File: config.mk
export PLATFORM = asap7
export DESIGN_NAME = rs_dec_flat
export DESIGN_NICKNAME = d
export VERILOG_FILES = /design/src/rtl/rs_dec_if.sv /design/src/rtl/rs_dec.sv /design/src/flat_wrapper.sv
export SDC_FILE = /design/constraint.sdc
export NUM_CORES = 1
export LEC_CHECK = 0
export BUFFER_PORTS_ARGS = -buffer_cell BUFx2_ASAP7_75t_R
export CAP_MARGIN = 0
export CORE_MARGIN = 1.5
export CORE_UTILIZATION = 26
export CORNER = BC
export DETAILED_ROUTE_END_ITERATION = 10
export HOLD_SLACK_MARGIN = 2.0
export SLEW_MARGIN = 30
export SYNTH_ARGS = -nofsm -noshare
export SYNTH_HDL_FRONTEND = slang
export SYNTH_SLANG_ARGS = --single-unit
File: constraint.sdc
# times in ps, capacitances in fF
create_clock -name clk -period 730 [get_ports clk]
set_input_delay 73 -clock clk [delete_from_list [all_inputs] [get_ports clk]]
set_output_delay 73 -clock clk [all_outputs]
set_load 0.5 [all_outputs]
File: src/rtl/rs_dec_if.sv
// Symbol-stream bus of the RS(10,8) decoder: received symbols in, corrected symbols
// and per-frame status out.
interface rs_dec_if #(
    parameter int SYM_W = 4
);
    logic             in_valid;
    logic             in_sof;
    logic [SYM_W-1:0] x;
    logic             out_valid;
    logic             out_sof;
    logic [SYM_W-1:0] y;
    logic             out_corr;
    logic             out_fail;

    modport master (
        output in_valid, in_sof, x,
        input  out_valid, out_sof, y, out_corr, out_fail
    );

    modport slave (
        input  in_valid, in_sof, x,
        output out_valid, out_sof, y, out_corr, out_fail
    );
endinterface

File: src/rtl/rs_dec.sv
// Streaming single-error-correcting RS(10,8) decoder over GF(16): syndromes are built while a
// frame arrives into one bank of a ping-pong buffer, then the frame is replayed with the located symbol fixed.
module rs_dec #(
    parameter int SYM_W = 4,
    parameter int N_SYM = 10,
    parameter int K_SYM = 8
) (
    input  logic    clk,
    input  logic    reset,
    rs_dec_if.slave bus
);
    localparam int         NSYN = N_SYM - K_SYM;
    localparam logic [3:0] LAST = 4'(N_SYM - 1);

    typedef enum logic { IN_HUNT, IN_RECV } in_state_e;
    typedef enum logic { OUT_IDLE, OUT_PLAY } out_state_e;

    // Multiply by alpha in GF(2^4), p(x) = x^4 + x + 1.
    function automatic logic [SYM_W-1:0] mul_a(input logic [SYM_W-1:0] a);
        return {a[SYM_W-2:0], 1'b0} ^ (a[SYM_W-1] ? 4'b0011 : 4'b0000);
    endfunction

    // Constant power k only, so this unrolls into a fixed XOR network.
    function automatic logic [SYM_W-1:0] mul_pow(input logic [SYM_W-1:0] a, input int k);
        logic [SYM_W-1:0] r;
        r = a;
        for (int j = 0; j < 15; j++) begin
            if (j < k) r = mul_a(r);
        end
        return r;
    endfunction

    in_state_e                   in_state_q, in_state_d;
    logic [3:0]                  k_q, k_d;
    logic                        wbank_q, wbank_d;
    logic [NSYN-1:0][SYM_W-1:0]  syn_q, syn_d, syn_acc;
    logic                        wr_en;
    logic [3:0]                  wr_idx;
    logic                        done;

    out_state_e                  out_state_q, out_state_d;
    logic [3:0]                  pidx_q, pidx_d;
    logic                        pbank_q, pbank_d;
    logic [SYM_W-1:0]            v_q, v_d, t_q, t_d, s2_q, s2_d;
    logic                        s1nz_q, s1nz_d;
    logic                        matched_q, matched_d, matched_prev;
    logic                        playing, match, load;
    logic                        rd_bank;
    logic [3:0]                  rd_idx;
    logic [SYM_W-1:0]            rd_q;

    logic                        out_valid_q, out_valid_d;
    logic                        out_sof_q, out_sof_d;
    logic [SYM_W-1:0]            y_q, y_d;
    logic                        out_corr_q, out_corr_d;
    logic                        out_fail_q, out_fail_d;

    logic [SYM_W-1:0]            sym_mem [2][N_SYM];

    // Horner step for syndrome gi+1 (evaluated at alpha^(gi+1)); a start-of-frame symbol restarts from zero.
    generate
        for (genvar gi = 0; gi < NSYN; gi++) begin : g_syn
            assign syn_acc[gi] = (bus.in_sof ? '0 : mul_pow(syn_q[gi], gi + 1)) ^ bus.x;
        end
    endgenerate

    always_comb begin
        in_state_d = in_state_q;
        k_d        = k_q;
        wbank_d    = wbank_q;
        syn_d      = syn_q;
        wr_en      = 1'b0;
        wr_idx     = k_q;
        done       = 1'b0;
        if (bus.in_valid && bus.in_sof) begin
            wr_en      = 1'b1;
            wr_idx     = '0;
            k_d        = 4'd1;
            in_state_d = IN_RECV;
            syn_d      = syn_acc;
        end else if (bus.in_valid && (in_state_q == IN_RECV)) begin
            wr_en = 1'b1;
            syn_d = syn_acc;
            if (k_q == LAST) begin
                done       = 1'b1;
                k_d        = '0;
                in_state_d = IN_HUNT;
                wbank_d    = ~wbank_q;
            end else begin
                k_d = k_q + 4'd1;
            end
        end
    end

    always_ff @(posedge clk or negedge reset) begin
        if (!reset) begin
            in_state_q <= IN_HUNT;
            k_q        <= '0;
            wbank_q    <= 1'b0;
            syn_q      <= '0;
        end else begin
            in_state_q <= in_state_d;
            k_q        <= k_d;
            wbank_q    <= wbank_d;
            syn_q      <= syn_d;
        end
    end

    always_ff @(posedge clk) begin
        if (wr_en) sym_mem[wbank_q][wr_idx] <= bus.x;
        rd_q <= sym_mem[rd_bank][rd_idx];
    end

    // V = S1*alpha^d is compared against S2; T = S1*alpha^-d is the error value at degree d.
    always_comb begin
        out_state_d = out_state_q;
        pidx_d      = pidx_q;
        pbank_d     = pbank_q;
        v_d         = v_q;
        t_d         = t_q;
        s2_d        = s2_q;
        s1nz_d      = s1nz_q;
        load        = 1'b0;
        rd_bank     = pbank_q;
        rd_idx      = (pidx_q == LAST) ? '0 : pidx_q + 4'd1;

        playing      = (out_state_q == OUT_PLAY);
        match        = playing && s1nz_q && (v_q == s2_q);
        matched_prev = (pidx_q != '0) && matched_q;
        matched_d    = playing && (matched_prev || match);
        out_valid_d  = playing;
        out_sof_d    = playing && (pidx_q == '0);
        y_d          = playing ? (rd_q ^ (match ? t_q : '0)) : '0;
        out_corr_d   = match;
        out_fail_d   = playing && (pidx_q == LAST) && (s1nz_q || (s2_q != '0))
                       && !(matched_prev || match);

        case (out_state_q)
            OUT_IDLE: load = done;
            OUT_PLAY: begin
                if (pidx_q == LAST) begin
                    load = done;
                    if (!done) out_state_d = OUT_IDLE;
                end else begin
                    pidx_d = pidx_q + 4'd1;
                    v_d    = mul_pow(v_q, 14);
                    t_d    = mul_pow(t_q, 1);
                end
            end
            default: out_state_d = OUT_IDLE;
        endcase

        // A frame finishing on the last replay cycle reloads directly, giving back-to-back playback.
        if (load) begin
            out_state_d = OUT_PLAY;
            pidx_d      = '0;
            pbank_d     = wbank_q;
            rd_bank     = wbank_q;
            rd_idx      = '0;
            v_d         = mul_pow(syn_acc[0], N_SYM - 1);
            t_d         = mul_pow(syn_acc[0], 15 - ((N_SYM - 1) % 15));
            s2_d        = syn_acc[1];
            s1nz_d      = (syn_acc[0] != '0);
        end
    end

    always_ff @(posedge clk or negedge reset) begin
        if (!reset) begin
            out_state_q <= OUT_IDLE;
            pidx_q      <= '0;
            pbank_q     <= 1'b0;
            v_q         <= '0;
            t_q         <= '0;
            s2_q        <= '0;
            s1nz_q      <= 1'b0;
            matched_q   <= 1'b0;
            out_valid_q <= 1'b0;
            out_sof_q   <= 1'b0;
            y_q         <= '0;
            out_corr_q  <= 1'b0;
            out_fail_q  <= 1'b0;
        end else begin
            out_state_q <= out_state_d;
            pidx_q      <= pidx_d;
            pbank_q     <= pbank_d;
            v_q         <= v_d;
            t_q         <= t_d;
            s2_q        <= s2_d;
            s1nz_q      <= s1nz_d;
            matched_q   <= matched_d;
            out_valid_q <= out_valid_d;
            out_sof_q   <= out_sof_d;
            y_q         <= y_d;
            out_corr_q  <= out_corr_d;
            out_fail_q  <= out_fail_d;
        end
    end

    assign bus.out_valid = out_valid_q;
    assign bus.out_sof   = out_sof_q;
    assign bus.y         = y_q;
    assign bus.out_corr  = out_corr_q;
    assign bus.out_fail  = out_fail_q;
endmodule

File: src/flat_wrapper.sv
// flat-port wrapper written by rule: the top's interface ports become plain ports
module rs_dec_flat 
#(
    parameter int SYM_W = 4,
    parameter int N_SYM = 10,
    parameter int K_SYM = 8
)
  (clk, reset, bus_in_valid, bus_in_sof, bus_x, bus_out_valid, bus_out_sof, bus_y, bus_out_corr, bus_out_fail);
  rs_dec_if #(.SYM_W(SYM_W)) bus_i ();
  input  logic clk;
  input  logic reset;
  input wire logic [$bits(bus_i.in_valid)-1:0] bus_in_valid;
  input wire logic [$bits(bus_i.in_sof)-1:0] bus_in_sof;
  input wire logic [$bits(bus_i.x)-1:0] bus_x;
  output wire logic [$bits(bus_i.out_valid)-1:0] bus_out_valid;
  output wire logic [$bits(bus_i.out_sof)-1:0] bus_out_sof;
  output wire logic [$bits(bus_i.y)-1:0] bus_y;
  output wire logic [$bits(bus_i.out_corr)-1:0] bus_out_corr;
  output wire logic [$bits(bus_i.out_fail)-1:0] bus_out_fail;
  assign bus_i.in_valid = bus_in_valid;
  assign bus_i.in_sof = bus_in_sof;
  assign bus_i.x = bus_x;
  assign bus_out_valid = bus_i.out_valid;
  assign bus_out_sof = bus_i.out_sof;
  assign bus_y = bus_i.y;
  assign bus_out_corr = bus_i.out_corr;
  assign bus_out_fail = bus_i.out_fail;
  rs_dec #(.SYM_W(SYM_W), .N_SYM(N_SYM), .K_SYM(K_SYM)) u_core (.clk(clk), .reset(reset), .bus(bus_i));
endmodule
# ---- After elaboration in Yosys (flattened, before gate mapping)
# Memory sizes are Yosys's and may differ from the RTL's.
# Index checks and enable logic that the tools add are counted.
dict set report op_classes {
  addsub 2
  n_lt_le_gt_ge 3
  eq_ne 4
  n_mux 70
  n_bitwise 35
  reduce_logical 24
}
# cell count
set ops {}
lappend ops {{4-bit bitwise XOR} 30}
lappend ops {{4-bit two-way mux} 22}
lappend ops {{2-bit two-way mux} 27}
lappend ops {{40-bit two-way mux} 1}
lappend ops {{4-bit binary-select mux with 4-bit select} 1}
lappend ops {{4-bit demux with 4-bit select} 1}
lappend ops {{8-bit two-way mux} 2}
lappend ops {{1-bit two-way mux} 15}
lappend ops {{4-bit nonzero test} 3}
lappend ops {{1-bit logical AND} 11}
lappend ops {{5-bit greater-or-equal comparator, second input constant} 2}
lappend ops {{4-bit NOT with 5-bit output} 2}
lappend ops {{4-bit by 1-bit adder with 4-bit output, second input constant} 2}
lappend ops {{4-bit == test, second input constant} 2}
lappend ops {{2-bit nonzero test} 3}
lappend ops {{5-bit by 1-bit less-than comparator with 1-bit output, second input constant} 1}
lappend ops {{4-bit == test} 1}
lappend ops {{4-bit zero test} 1}
lappend ops {{2-bit AND reduction} 2}
lappend ops {{1-bit NOT} 3}
lappend ops {{3-bit AND reduction} 1}
lappend ops {{1-bit logical OR} 2}
lappend ops {{2-bit by 1-bit != test with 1-bit output, second input constant} 1}
lappend ops {{1-bit case mux with 2 select lines} 1}
lappend ops {{1-bit zero test} 1}
dict set report totals {
  ff_bits 46
  mem_bits_rw 80
  input_bits 8
  output_inout_bits 8
  word_cells 158
  n_memories 1
}
# name words word_bits rd rd_ports_with_merged_regs write_ports line_no
set mem_list {}
lappend mem_list {u_core.sym_mem 2 40 1 0 1 rs_dec.sv:58} ;# logic [SYM_W-1:0] sym_mem [2][N_SYM];

# ---- Logic depth before layout (Yosys ltp)
# Gate-level depths: netlist of run 1.
dict set report logic_depth {
  ltp_word 31
  depth_mapped 10
}

# ---- Worst setup path before layout of run 1
# Ideal clock, no wire load.
dict set report synth_timing {
  path_kind {input-to-reg}
  startpoint {input bus_in_sof}
  endpoint {register u_core.rd_q[2]}
  setup_ps 15.1
  arrival_time_ps 254.7
  required_ps 714.9
  setup_slack_ps 460.2
  path_stages 10
  cell_sequence {BUFx4f INVx2 AND3x1 BUFx3 AO31x2 NAND2x2 BUFx6f OA211x2 NOR2x1 AO211x2}
}
dict set report synth_via {
  elab_chain_len 9
  elab_cells_between_ends 11
  classes_between {mux: 8; bitwise: 1; reduce/logical: 1; memory: 1}
}
# element line_no
set synth_rtl {}
lappend synth_rtl {{start: declaration} flat_wrapper.sv:13} ;# input wire logic [$bits(bus_i.in_sof)-1:0] bus_in_sof;
lappend synth_rtl {{1-bit logical AND *} rs_dec.sv:75} ;# if (bus.in_valid && bus.in_sof) begin
lappend synth_rtl {{1-bit two-way mux *} rs_dec.sv:75}
lappend synth_rtl {{1-bit two-way mux} rs_dec.sv:141} ;# if (pidx_q == LAST) begin
lappend synth_rtl {{1-bit case mux with 2 select lines *} rs_dec.sv:138} ;# case (out_state_q)
lappend synth_rtl {{1-bit two-way mux or 4-bit two-way mux (tied branches)} rs_dec.sv:154} ;# if (load) begin
lappend synth_rtl {{memory 2 x 40 bit or 4-bit NOT with 5-bit output (tied branches)} n/a}
lappend synth_rtl {{4-bit binary-select mux with 4-bit select *} rs_dec.sv:111} ;# rd_q <= sym_mem[rd_bank][rd_idx];
lappend synth_rtl {{4-bit two-way mux (implied by the code) * (2 in series)} rs_dec.sv:111}
lappend synth_rtl {{end signal: assignment} rs_dec.sv:111}
lappend synth_rtl {{end: declaration} rs_dec.sv:50} ;# logic [SYM_W-1:0] rd_q;
# Every way passes the cells marked *; elsewhere a longest branch is shown, timed or not. The select of a mux whose other input is x is not followed.
# A chain may end at the register's enable or synchronous reset.

# ---- Final worst setup path of run 1
dict set report layout_timing {
  startpoint {register u_core.pidx_q[0]}
  endpoint {register u_core.rd_q[0]}
}
dict set report layout_via {
  elab_chain_len 8
  elab_cells_between_ends 12
  classes_between {add/sub: 1; eq/ne: 1; mux: 8; bitwise: 1; memory: 1}
}
# element line_no
set layout_rtl {}
lappend layout_rtl {{start: declaration} rs_dec.sv:42} ;# logic [3:0] pidx_q, pidx_d;
lappend layout_rtl {{start signal: assignment} rs_dec.sv:184} ;# pidx_q <= pidx_d;
lappend layout_rtl {{4-bit == test} {rs_dec.sv:125, rs_dec.sv:141}}
lappend layout_rtl {{1-bit two-way mux} rs_dec.sv:141}
lappend layout_rtl {{1-bit case mux with 2 select lines} rs_dec.sv:138}
lappend layout_rtl {{1-bit two-way mux or 4-bit two-way mux (tied branches)} rs_dec.sv:154}
lappend layout_rtl {{memory 2 x 40 bit or 4-bit NOT with 5-bit output (tied branches)} n/a}
lappend layout_rtl {{4-bit binary-select mux with 4-bit select *} rs_dec.sv:111}
lappend layout_rtl {{4-bit two-way mux (implied by the code) * (2 in series)} rs_dec.sv:111}
# Marks and branches as above.

==> impl_metrics.py, run 1 <==
metrics = {
    "synth": {
        "ys.flop_type": "DFFHQNx1",
        "synth_top_area_cell": "DFFHQNx1",
        "ys_seq_elements": 126,
        "async_reset_ff_frac": 0.333,
        "yosysMostFrequentCell": "AO21x1",
        "netlist_top_cells_area": "DFFHQNx1 (26%), DFFASRHQNx1 (17%), AO21x1 (9.8%)",
        "synth_top_cell_area_share": 0.258,
        "synthCells": 702,
        "yosysSeqAreaShare": 0.425,
        "yosys_warnings": 1,
        "synth_area_per_cell_sq_um": 0.135,
        "synthDistinctLibCells": 43,
        "synth_common_cells": "AO21x1 (106), NOR2x1 (93), DFFHQNx1 (84)",
        "synth_area_sq_um": 95.0,
    },
    "global_route": {
        "grt_max_degree": 44,
        "grt_use_total": 0.0492,
        "grt_overflow": 0,
        "grt_pass1_wl_microns": 3000,
        "grt_pass1_vias": 5571,
    },
    "die": {
        "dieArea_sq_um": 489,
        "ios": 16,
        "row_count": 70,
        "initial_utilization": 0.264,
        "die-width_microns": 22.1,
        "coreArea_sq_um": 360,
        "die_y_microns": 22.1,
    },
    "pwr": {
        "leakage_nw": 59.1,
        "clockPowerShare": 0.235,
        "power_frac_seq": 0.386,
        "vdd_drop_max_mv": 2.85,
        "p_sw_w": 0.000402,
        "power_density_mw_per_mm2": 11900,
        "swShare": 0.326,
        "pwr-share-comb": 0.379,
        "p_int_w": 0.000831,
    },
    "worst_setup_path": {
        "endpoint_kind": "flop",
        "start_kind": "flop",
        "critPathArrivalTime_ps": 405,
        "worstPathRequired_ps": 786,
        "path_class": "flop to flop",
        "cp_max_fo": 20,
    },
    "timing": {
        "finClkSkew_ps": 7.05,
        "min_period_ps": 348,
        "slew_violations": 0,
        "tns_ps": 0,
        "rsz0062_at_grt": "no",
        "fmax_ghz": 2.87,
        "tightest_slew_ps": 155,
        "maxSlewHeadroom": 0.516,
        "post-route-period-util": 0.477,
        "setup_viol": 0,
        "hold_viol_final": 0,
        "layout_setup_ws_ps": 382,
    },
    "routing": {
        "postRouteAntennaNets": 0,
        "drt_first_pass_iters": 4,
        "wl_per_cell_microns": 2.18,
        "post-route-drc-count": 0,
        "routed_wl_microns": 1930,
        "drtIter0Drc": 119,
        "num_vias": 6206,
        "vias_per_cell": 7.00,
    },
    "clock_tree": {
        "cts_setup_buffers": 0,
        "clock_path_buffers": 2,
        "worstSkewPairLatency_ps": 66,
        "cts_resized": 0,
        "h-tree-depth": 4,
        "cts.sinks": 126,
        "clkTransAtPathRegs_ps": 11,
        "cts_tree": "built",
        "cts-root-buf": "BUFx4",
        "numCtsBuffers": 17,
        "postCtsHoldBufs": 0,
    },
    "run_status": {
        "status": "completed",
    },
    "place": {
        "gp_congestion": 0.572,
        "io_buffers": 15,
        "dp_slack_ps": 375,
        "hpwlAfterDp_microns": 1330,
    },
    "finish": {
        "post-route-util": 0.288,
        "multi_input_area_sq_um": 48.2,
        "register_area_sq_um": 40.4,
        "fillers": 1621,
        "diodes": 0,
        "nets": 743,
        "syn_to_final_growth_pct": 9.08,
        "drive_above_1_share": 0.233,
    },
    "min_path": {
        "worstHoldPathType": "primary input to async pin",
    },
    "flow_run": {
        "maxCapViolations": 0,
    },
}
-- per-layer routing --
metal / vias up / routed length, microns / global-route usage / share of wire
M7: - / 0 / 0 / 0
M6: 0 / 0 / 0 / 0
M5: 0 / 37 / 0.0133 / 0.019
M4: 37 / 158 / 0.0162 / 0.082
M3: 307 / 912 / 0.0924 / 0.47
M2: 3456 / 825 / 0.119 / 0.43
M1: 2406 / - / - / -
-- registers in the layout, summed over array words and instances (netlist names), 4 cells and up --
| signal | cells |
|---|---|
| u_core.v_q | 4 |
| u_core.k_q | 4 |
| u_core.syn_q | 8 |
| u_core.rd_q | 4 |
| u_core.t_q | 4 |
| u_core.bus.y | 4 |
| u_core.sym_mem | 80 |
| u_core.pidx_q | 4 |
| u_core.s2_q | 4 |
-- cells in the final DEF (no fill, tap or decap), types with 11 or more instances in the layout --
cell type | synthesis | layout
DFFASRHQNx1 | 42 | 42
NAND2x1 | 44 | 44
TIEHIx1 | 1 | 42
AO21x1 | 106 | 106
DFFHQNx1 | 84 | 84
AOI21x1 | 19 | 19
OAI21x1 | 11 | 11
XNOR2x2 | 16 | 16
BUFx10 | 0 | 16
OA211x2 | 29 | 29
NOR2x1 | 93 | 93
BUFx2 | 28 | 18
AND2x2 | 29 | 29
OA21x2 | 16 | 16
OR3x1 | 12 | 12
AND3x1 | 20 | 20
INVx1 | 58 | 58
-- logic make-up (layout without fill, tap and decap cells) --
family / Yosys count / count (layout) / synth area share
AND/OR/NAND/NOR: 232 / 232 / 0.221
XOR/XNOR: 26 / 26 / 0.0439
AO/OA/AOI/OAI: 212 / 212 / 0.243
flip-flops: 126 / 126 / 0.425
other: 1 / 42 / 0.000460
buffers and inverters: 105 / 109 / 0.0670
-- power groups by stage --
stage	Sequential (W)	Combinational, W	Clock [W]
after floorplan	0.000457	0.000451	0
after global placement	0.000484	0.000463	0
after detailed placement	0.000483	0.000464	0
after CTS	0.000476	0.000466	0.000293
after global routing	0.000481	0.000486	0.000302
final	0.000476	0.000467	0.000290
-- critical path, stage by stage (launching register included) --
cell         delay (ps)
DFFASRHQNx1          92
NOR2x1               32
AOI21x1              46
OR3x1                61
AND3x1               38
NOR3x1               21
AO32x1               27
AO21x2               18
-- final timing paths --
path | slack, ps | cells past startpoint | end | start
min | 35 | 1 | u_core.s2_q[2] | reset
max | 382 | 7 | u_core.rd_q[0] | u_core.pidx_q[0]
min reg2reg | 42 | 1 | u_core.syn_q[4] | u_core.syn_q[4]
max in group asynchronous | 665 | 1 | u_core.pidx_q[1] | reset
max reg2reg | 382 | 7 | u_core.rd_q[0] | u_core.pidx_q[0]
min in group clk | 35 | 3 | u_core.in_state_q | bus_in_valid
-- through the flow --
| stage | std cells | cell area (sq um) | hold WS (ps) | power (W) |
|---|---|---|---|---|
| finish | 887 | 104 | 35.0 | 0.00123 |
| global route | 887 | 104 | 32.0 | 0.00127 |
| CTS | 887 | 104 | 33.3 | 0.00124 |
| global placement | 856 | 98.5 | 41.7 | 0.000946 |
| detailed placement | 856 | 98.5 | 42.3 | 0.000947 |
| floorplan | 743 | 96.8 | 40.4 | 0.000908 |
-- final cells by class --
cell class                      count  area share
Clock buffer                       27      0.0464
Clock inverter                      4     0.00309
Inverter                           63      0.0280
Multi-Input combinational cell    470       0.465
Sequential cell                   126       0.390
Tap cell                          140      0.0394
Tie cell                           42      0.0177
Timing Repair Buffer               15      0.0105
(Power assumes the default switching activity.)
==> inputs of run 2 (changes only) <==
==> constraint.sdc (replaced) <==
# times in ps, capacitances in fF
create_clock -name clk -period 300 [get_ports clk]
set_input_delay 30 -clock clk [delete_from_list [all_inputs] [get_ports clk]]
set_output_delay 30 -clock clk [all_outputs]
set_load 0.5 [all_outputs]
==> run 2 against run 1 <==
Effect of this change: non-clock buffer count is 27 higher; sequential share of layout area is 1.2 points lower; combinational power grew to 2.5 times the previous value; cell area is 3.1% higher; critical path type unchanged; largest cell class unchanged.
==> impl_metrics.py, run 2 (synthesis results as in run 1) <==
metrics = {
    "routing": {
        "routed_wl_microns": 2000,
        "wl_per_cell_microns": 2.19,
        "drt_first_pass_iters": 2,
        "postRouteAntennaNets": 0,
        "routed-wl-m3_microns": 946,
        "post-route-drc-count": 0,
        "drtIter0Drc": 153,
        "num_vias": 6404,
        "vias_per_cell": 7.00,
        "wl_m4_microns": 149,
        "m2_length_microns": 864,
        "top_layer_used": "M5",
    },
    "global_route": {
        "grt_use_total": 0.0507,
        "grt_overflow": 0,
        "grt_pass1_wl_microns": 3090,
        "grt_pass1_vias": 5649,
        "grt_max_degree": 43,
    },
    "timing": {
        "setup_viol": 0,
        "maxSlewHeadroom": 0.565,
        "tightest_slew_ps": 139,
        "rsz0062_at_grt": "no",
        "min_period_ps": 279,
        "slew_violations": 0,
        "hold_viol_final": 0,
        "fmax_ghz": 3.59,
        "post-route-period-util": 0.929,
        "finClkSkew_ps": 6.21,
        "tns_ps": 0,
    },
    "finish": {
        "diodes": 0,
        "drive_above_1_share": 0.261,
        "nets": 770,
        "largest_register_ffs": 80,
        "syn_to_final_growth_pct": 12.4,
        "post-route-util": 0.297,
        "top_regs": "u_core.sym_mem (80), u_core.syn_q (8)",
        "final_cell_mix": "AO21x1 (106), NOR2x1 (93), DFFHQNx1 (84)",
        "final_common_cell": "AO21x1",
        "largest-register": "u_core.sym_mem",
    },
    "worst_setup_path": {
        "cp_max_fo": 11,
        "path_class": "flop to flop",
        "endpoint_kind": "flop",
        "start_kind": "flop",
        "reg2regPathDepth": 8,
        "critPathArrivalTime_ps": 335,
        "worstPathRequired_ps": 356,
    },
    "pwr": {
        "vdd_drop_max_mv": 7.46,
        "p_total_w": 0.00312,
        "leakage_nw": 62.9,
        "power_density_mw_per_mm2": 29200,
    },
    "flow_run": {
        "maxCapViolations": 0,
    },
    "die": {
        "row_count": 70,
        "initial_utilization": 0.264,
        "coreArea_sq_um": 360,
        "die-width_microns": 22.1,
        "dieArea_sq_um": 489,
        "ios": 16,
        "die_y_microns": 22.1,
    },
    "place": {
        "gp_congestion": 0.575,
        "hpwlAfterDp_microns": 1410,
        "io_buffers": 15,
    },
    "run_status": {
        "status": "completed",
    },
    "clock_tree": {
        "h-tree-depth": 4,
        "cts-root-buf": "BUFx4",
        "numCtsBuffers": 17,
        "cts_setup_buffers": 0,
        "clock_path_buffers": 2,
        "cts_tree": "built",
        "cts.sinks": 126,
        "clkTransAtPathRegs_ps": 11,
        "cts_resized": 0,
        "worstSkewPairLatency_ps": 65,
    },
    "min_path": {
        "worstHoldPathType": "primary input to async pin",
    },
}
==> run 2: cell count changes in the layout (fill, tap and decap cells not counted), sizes merged <==
cell / previous run / this run
BUF: 42 / 69
INV: 67 / 68
==> run 2: metrics by stage <==
| stage | setup WS, ps | instances | hold slack, ps | instance area [sq um] |
|---|---|---|---|---|
| floorplan | 42.7 | 743 | 13.1 | 96.8 |
| global placement | 30.2 | 879 | 41.3 | 101 |
| detailed placement | 26.9 | 879 | 41.9 | 101 |
| CTS | 30.2 | 915 | 5.70 | 107 |
| global route | 17.5 | 915 | 4.27 | 107 |
| finish | 21.4 | 915 | 4.22 | 107 |
==> run 2: routing by layer <==
layer  vias up  GRT usage
M7           -          0
M6           0          0
M5           0     0.0138
M4          34     0.0151
M3         325     0.0957
M2        3584      0.124
M1        2461          -
==> run 2: critical path, stage by stage (launching register included) <==
cell         delay, ps
DFFASRHQNx1         55
INVx1               21
OR4x2               42
OR4x2               43
NAND2x2             27
INVx4               13
OA211x2             31
OA31x2              18
AO211x2             17
==> run 2: where the power goes <==
group          switching, W  total (W)  internal (W)
logic              0.000539    0.00119      0.000656
clock network      0.000276   0.000798      0.000521
registers          0.000182    0.00113      0.000947
total              0.000998    0.00312       0.00212
==> run 2: timing repair <==
action,CTS,global route
setup endpoints to repair,0,0
hold endpoints to repair,44,0
hold buffers,4,0
==> run 2: worst paths after layout <==
| kind | from | to | slack [ps] |
|---|---|---|---|
| setup / recovery | u_core.k_q[2] | u_core.rd_q[3] | 21 |
| hold / removal | reset | u_core.s2_q[2] | 4 |
| setup reg to reg | u_core.k_q[2] | u_core.rd_q[3] | 21 |
| hold reg to reg | u_core.syn_q[4] | u_core.syn_q[4] | 42 |
| max in group asynchronous | reset | u_core.pidx_q[3] | 266 |
| min in group clk | bus_x[1] | u_core.syn_q[1] | 6 |
==> run 2: area by class of cell <==
type                    instances  area [sq um]
fillers                      1591           253
multi-input cells             470          48.2
flip-flops and latches        126          40.4
clock buffers                  27          5.51
well taps                     140          4.08
repair buffers                 42          3.46
inverters                      63          2.90
tie cells                      42          1.84
clock inverters                 5         0.437
==> inputs of run 3 (changes only) <==
--- a/config.mk
+++ b/config.mk
@@ -12,6 +12,7 @@
 export CORNER = BC
 export DETAILED_ROUTE_END_ITERATION = 10
 export HOLD_SLACK_MARGIN = 2.0
+export REMOVE_ABC_BUFFERS = 1
 export SLEW_MARGIN = 30
 export SYNTH_ARGS = -nofsm -noshare
 export SYNTH_HDL_FRONTEND = slang
==> run 3 against run 2 <==
Effect of this change: clock power rose by 7.5%; total power rose by 1.6%; final cell count fell by 0.66%.
==> impl_metrics.py, run 3 (synthesis results as in run 1) <==
metrics = {
    "min_path": {
        "worstHoldPathCells": 3,
        "worstHoldPathType": "primary input to flop",
    },
    "clock_tree": {
        "clkTransAtPathRegs_ps": 11,
        "cts_tree": "built",
        "numCtsBuffers": 17,
        "cts-root-buf": "BUFx4",
        "cts_resized": 0,
        "clock_path_buffers": 2,
        "cts.sinks": 126,
        "h-tree-depth": 4,
        "cts_setup_buffers": 0,
        "worstSkewPairLatency_ps": 63,
        "postCtsHoldBufs": 2,
    },
    "die": {
        "initial_utilization": 0.264,
        "dieArea_sq_um": 489,
        "die_y_microns": 22.1,
        "coreArea_sq_um": 360,
        "die-width_microns": 22.1,
        "row_count": 70,
        "ios": 16,
    },
    "routing": {
        "drt_first_pass_iters": 3,
        "vias_per_cell": 6.94,
        "drtIter0Drc": 159,
        "wl_m4_microns": 143,
        "wl_per_cell_microns": 2.22,
        "routed-wl-m3_microns": 928,
        "num_vias": 6311,
        "top_layer_used": "M5",
        "postRouteAntennaNets": 0,
        "post-route-drc-count": 0,
        "routed_wl_microns": 2020,
        "m2_length_microns": 903,
    },
    "timing": {
        "post-route-period-util": 0.919,
        "fmax_ghz": 3.63,
        "tightest_slew_ps": 149,
        "slew_violations": 0,
        "maxSlewHeadroom": 0.534,
        "rsz0062_at_grt": "no",
        "min_period_ps": 276,
        "hold_viol_final": 0,
        "setup_viol": 0,
        "finClkSkew_ps": 3.97,
        "layout_setup_ws_ps": 24.3,
    },
    "finish": {
        "syn_to_final_growth_pct": 12.4,
        "final_cell_mix": "AO21x1 (106), NOR2x1 (93), DFFHQNx1 (84)",
        "top_regs": "u_core.sym_mem (80), u_core.syn_q (8)",
        "drive_above_1_share": 0.255,
        "final_common_cell": "AO21x1",
        "diodes": 0,
        "post-route-util": 0.296,
        "fin_cells": 909,
        "largest_register_ffs": 80,
        "largest-register": "u_core.sym_mem",
        "fin_area_sq_um": 107,
        "nets": 764,
    },
    "worst_setup_path": {
        "critPathMaxStageDelay_ps": 68,
        "slowest_stage": "DFFASRHQNx1",
        "reg2regPathDepth": 8,
        "endpoint_kind": "flop",
        "crit_chain": "INVx5 -> OR4x2 -> OR4x2 -> NAND2x2 -> INVx4 -> AO221x1 -> OA211x2 -> AO211x2",
        "path_buf_inv": 2,
        "worstPathRequired_ps": 357,
        "cp.depth": 8,
        "cp_max_fo": 11,
        "critPathArrivalTime_ps": 332,
        "path_delay_family": "simple AND/OR/NAND/NOR gates",
        "critPathMostFrequentCell": "OR4x2",
        "start_kind": "flop",
        "path_class": "flop to flop",
    },
    "flow_run": {
        "maxCapViolations": 0,
    },
    "pwr": {
        "vdd_drop_max_mv": 6.01,
        "leakage_nw": 62.7,
        "power_density_mw_per_mm2": 29700,
    },
    "run_status": {
        "status": "completed",
    },
    "place": {
        "gp_congestion": 0.557,
        "io_buffers": 15,
        "place_area_sq_um": 100,
        "hpwlAfterDp_microns": 1440,
        "dp.cells": 875,
        "dp_slack_ps": 24.5,
    },
    "global_route": {
        "grt_use_total": 0.0507,
        "grt_max_degree": 43,
        "grt_pass1_vias": 5444,
        "grt_pass1_wl_microns": 3080,
        "grt_overflow": 0,
    },
}
-- run 3: metrics by stage --
step | TNS, ps | hold WS [ps] | total power (W)
after global routing | 0 | 2.57 | 0.00327
after CTS | 0 | 2.90 | 0.00318
after detailed placement | 0 | 42.5 | 0.00232
final | 0 | 4.33 | 0.00317
after floorplan | -8.25 | 13.1 | 0.00216
after global placement | 0 | 41.5 | 0.00232
-- run 3: worst reg2reg max path, stage by stage (launching register included) --
cell and delay, ps:
DFFASRHQNx1 68, INVx5 10, OR4x2 40, OR4x2 44, NAND2x2 27, INVx4 16
AO221x1 23, OA211x2 26, AO211x2 16
-- run 3: area by class of cell --
| class | count | area [sq um] |
|---|---|---|
| fillers | 1609 | 253 |
| multi-input cells | 470 | 48.2 |
| flip-flops and latches | 126 | 40.4 |
| clock buffers | 25 | 5.82 |
| well taps | 140 | 4.08 |
| repair buffers | 36 | 2.90 |
| inverters | 63 | 2.90 |
| tie cells | 42 | 1.84 |
| clock inverters | 7 | 0.642 |
-- run 3: layer usage --
metal,track usage,up-vias
M1,-,2449
M2,0.130,3558
M3,0.0929,277
M4,0.0123,27
M5,0.0131,0
M6,0,0
M7,0,-
-- run 3: path summary, 6_finish.rpt --
| check | start | endpoint | slack, ps |
|---|---|---|---|
| min reg2reg | u_core.syn_q[4] | u_core.syn_q[4] | 42 |
| max reg2reg | u_core.k_q[1] | u_core.rd_q[2] | 24 |
| max in group asynchronous | reset | u_core.pbank_q | 259 |
| min | bus_x[1] | u_core.syn_q[1] | 4 |
| min in group asynchronous | reset | u_core.bus.out_corr | 5 |
| max | u_core.k_q[1] | u_core.rd_q[2] | 24 |
-- run 3: report_power, final --
part	switching, W	internal (W)	leakage, nW
logic	0.000528	0.000649	39.9
registers	0.000190	0.000947	16.6
clock network	0.000291	0.000567	6.15
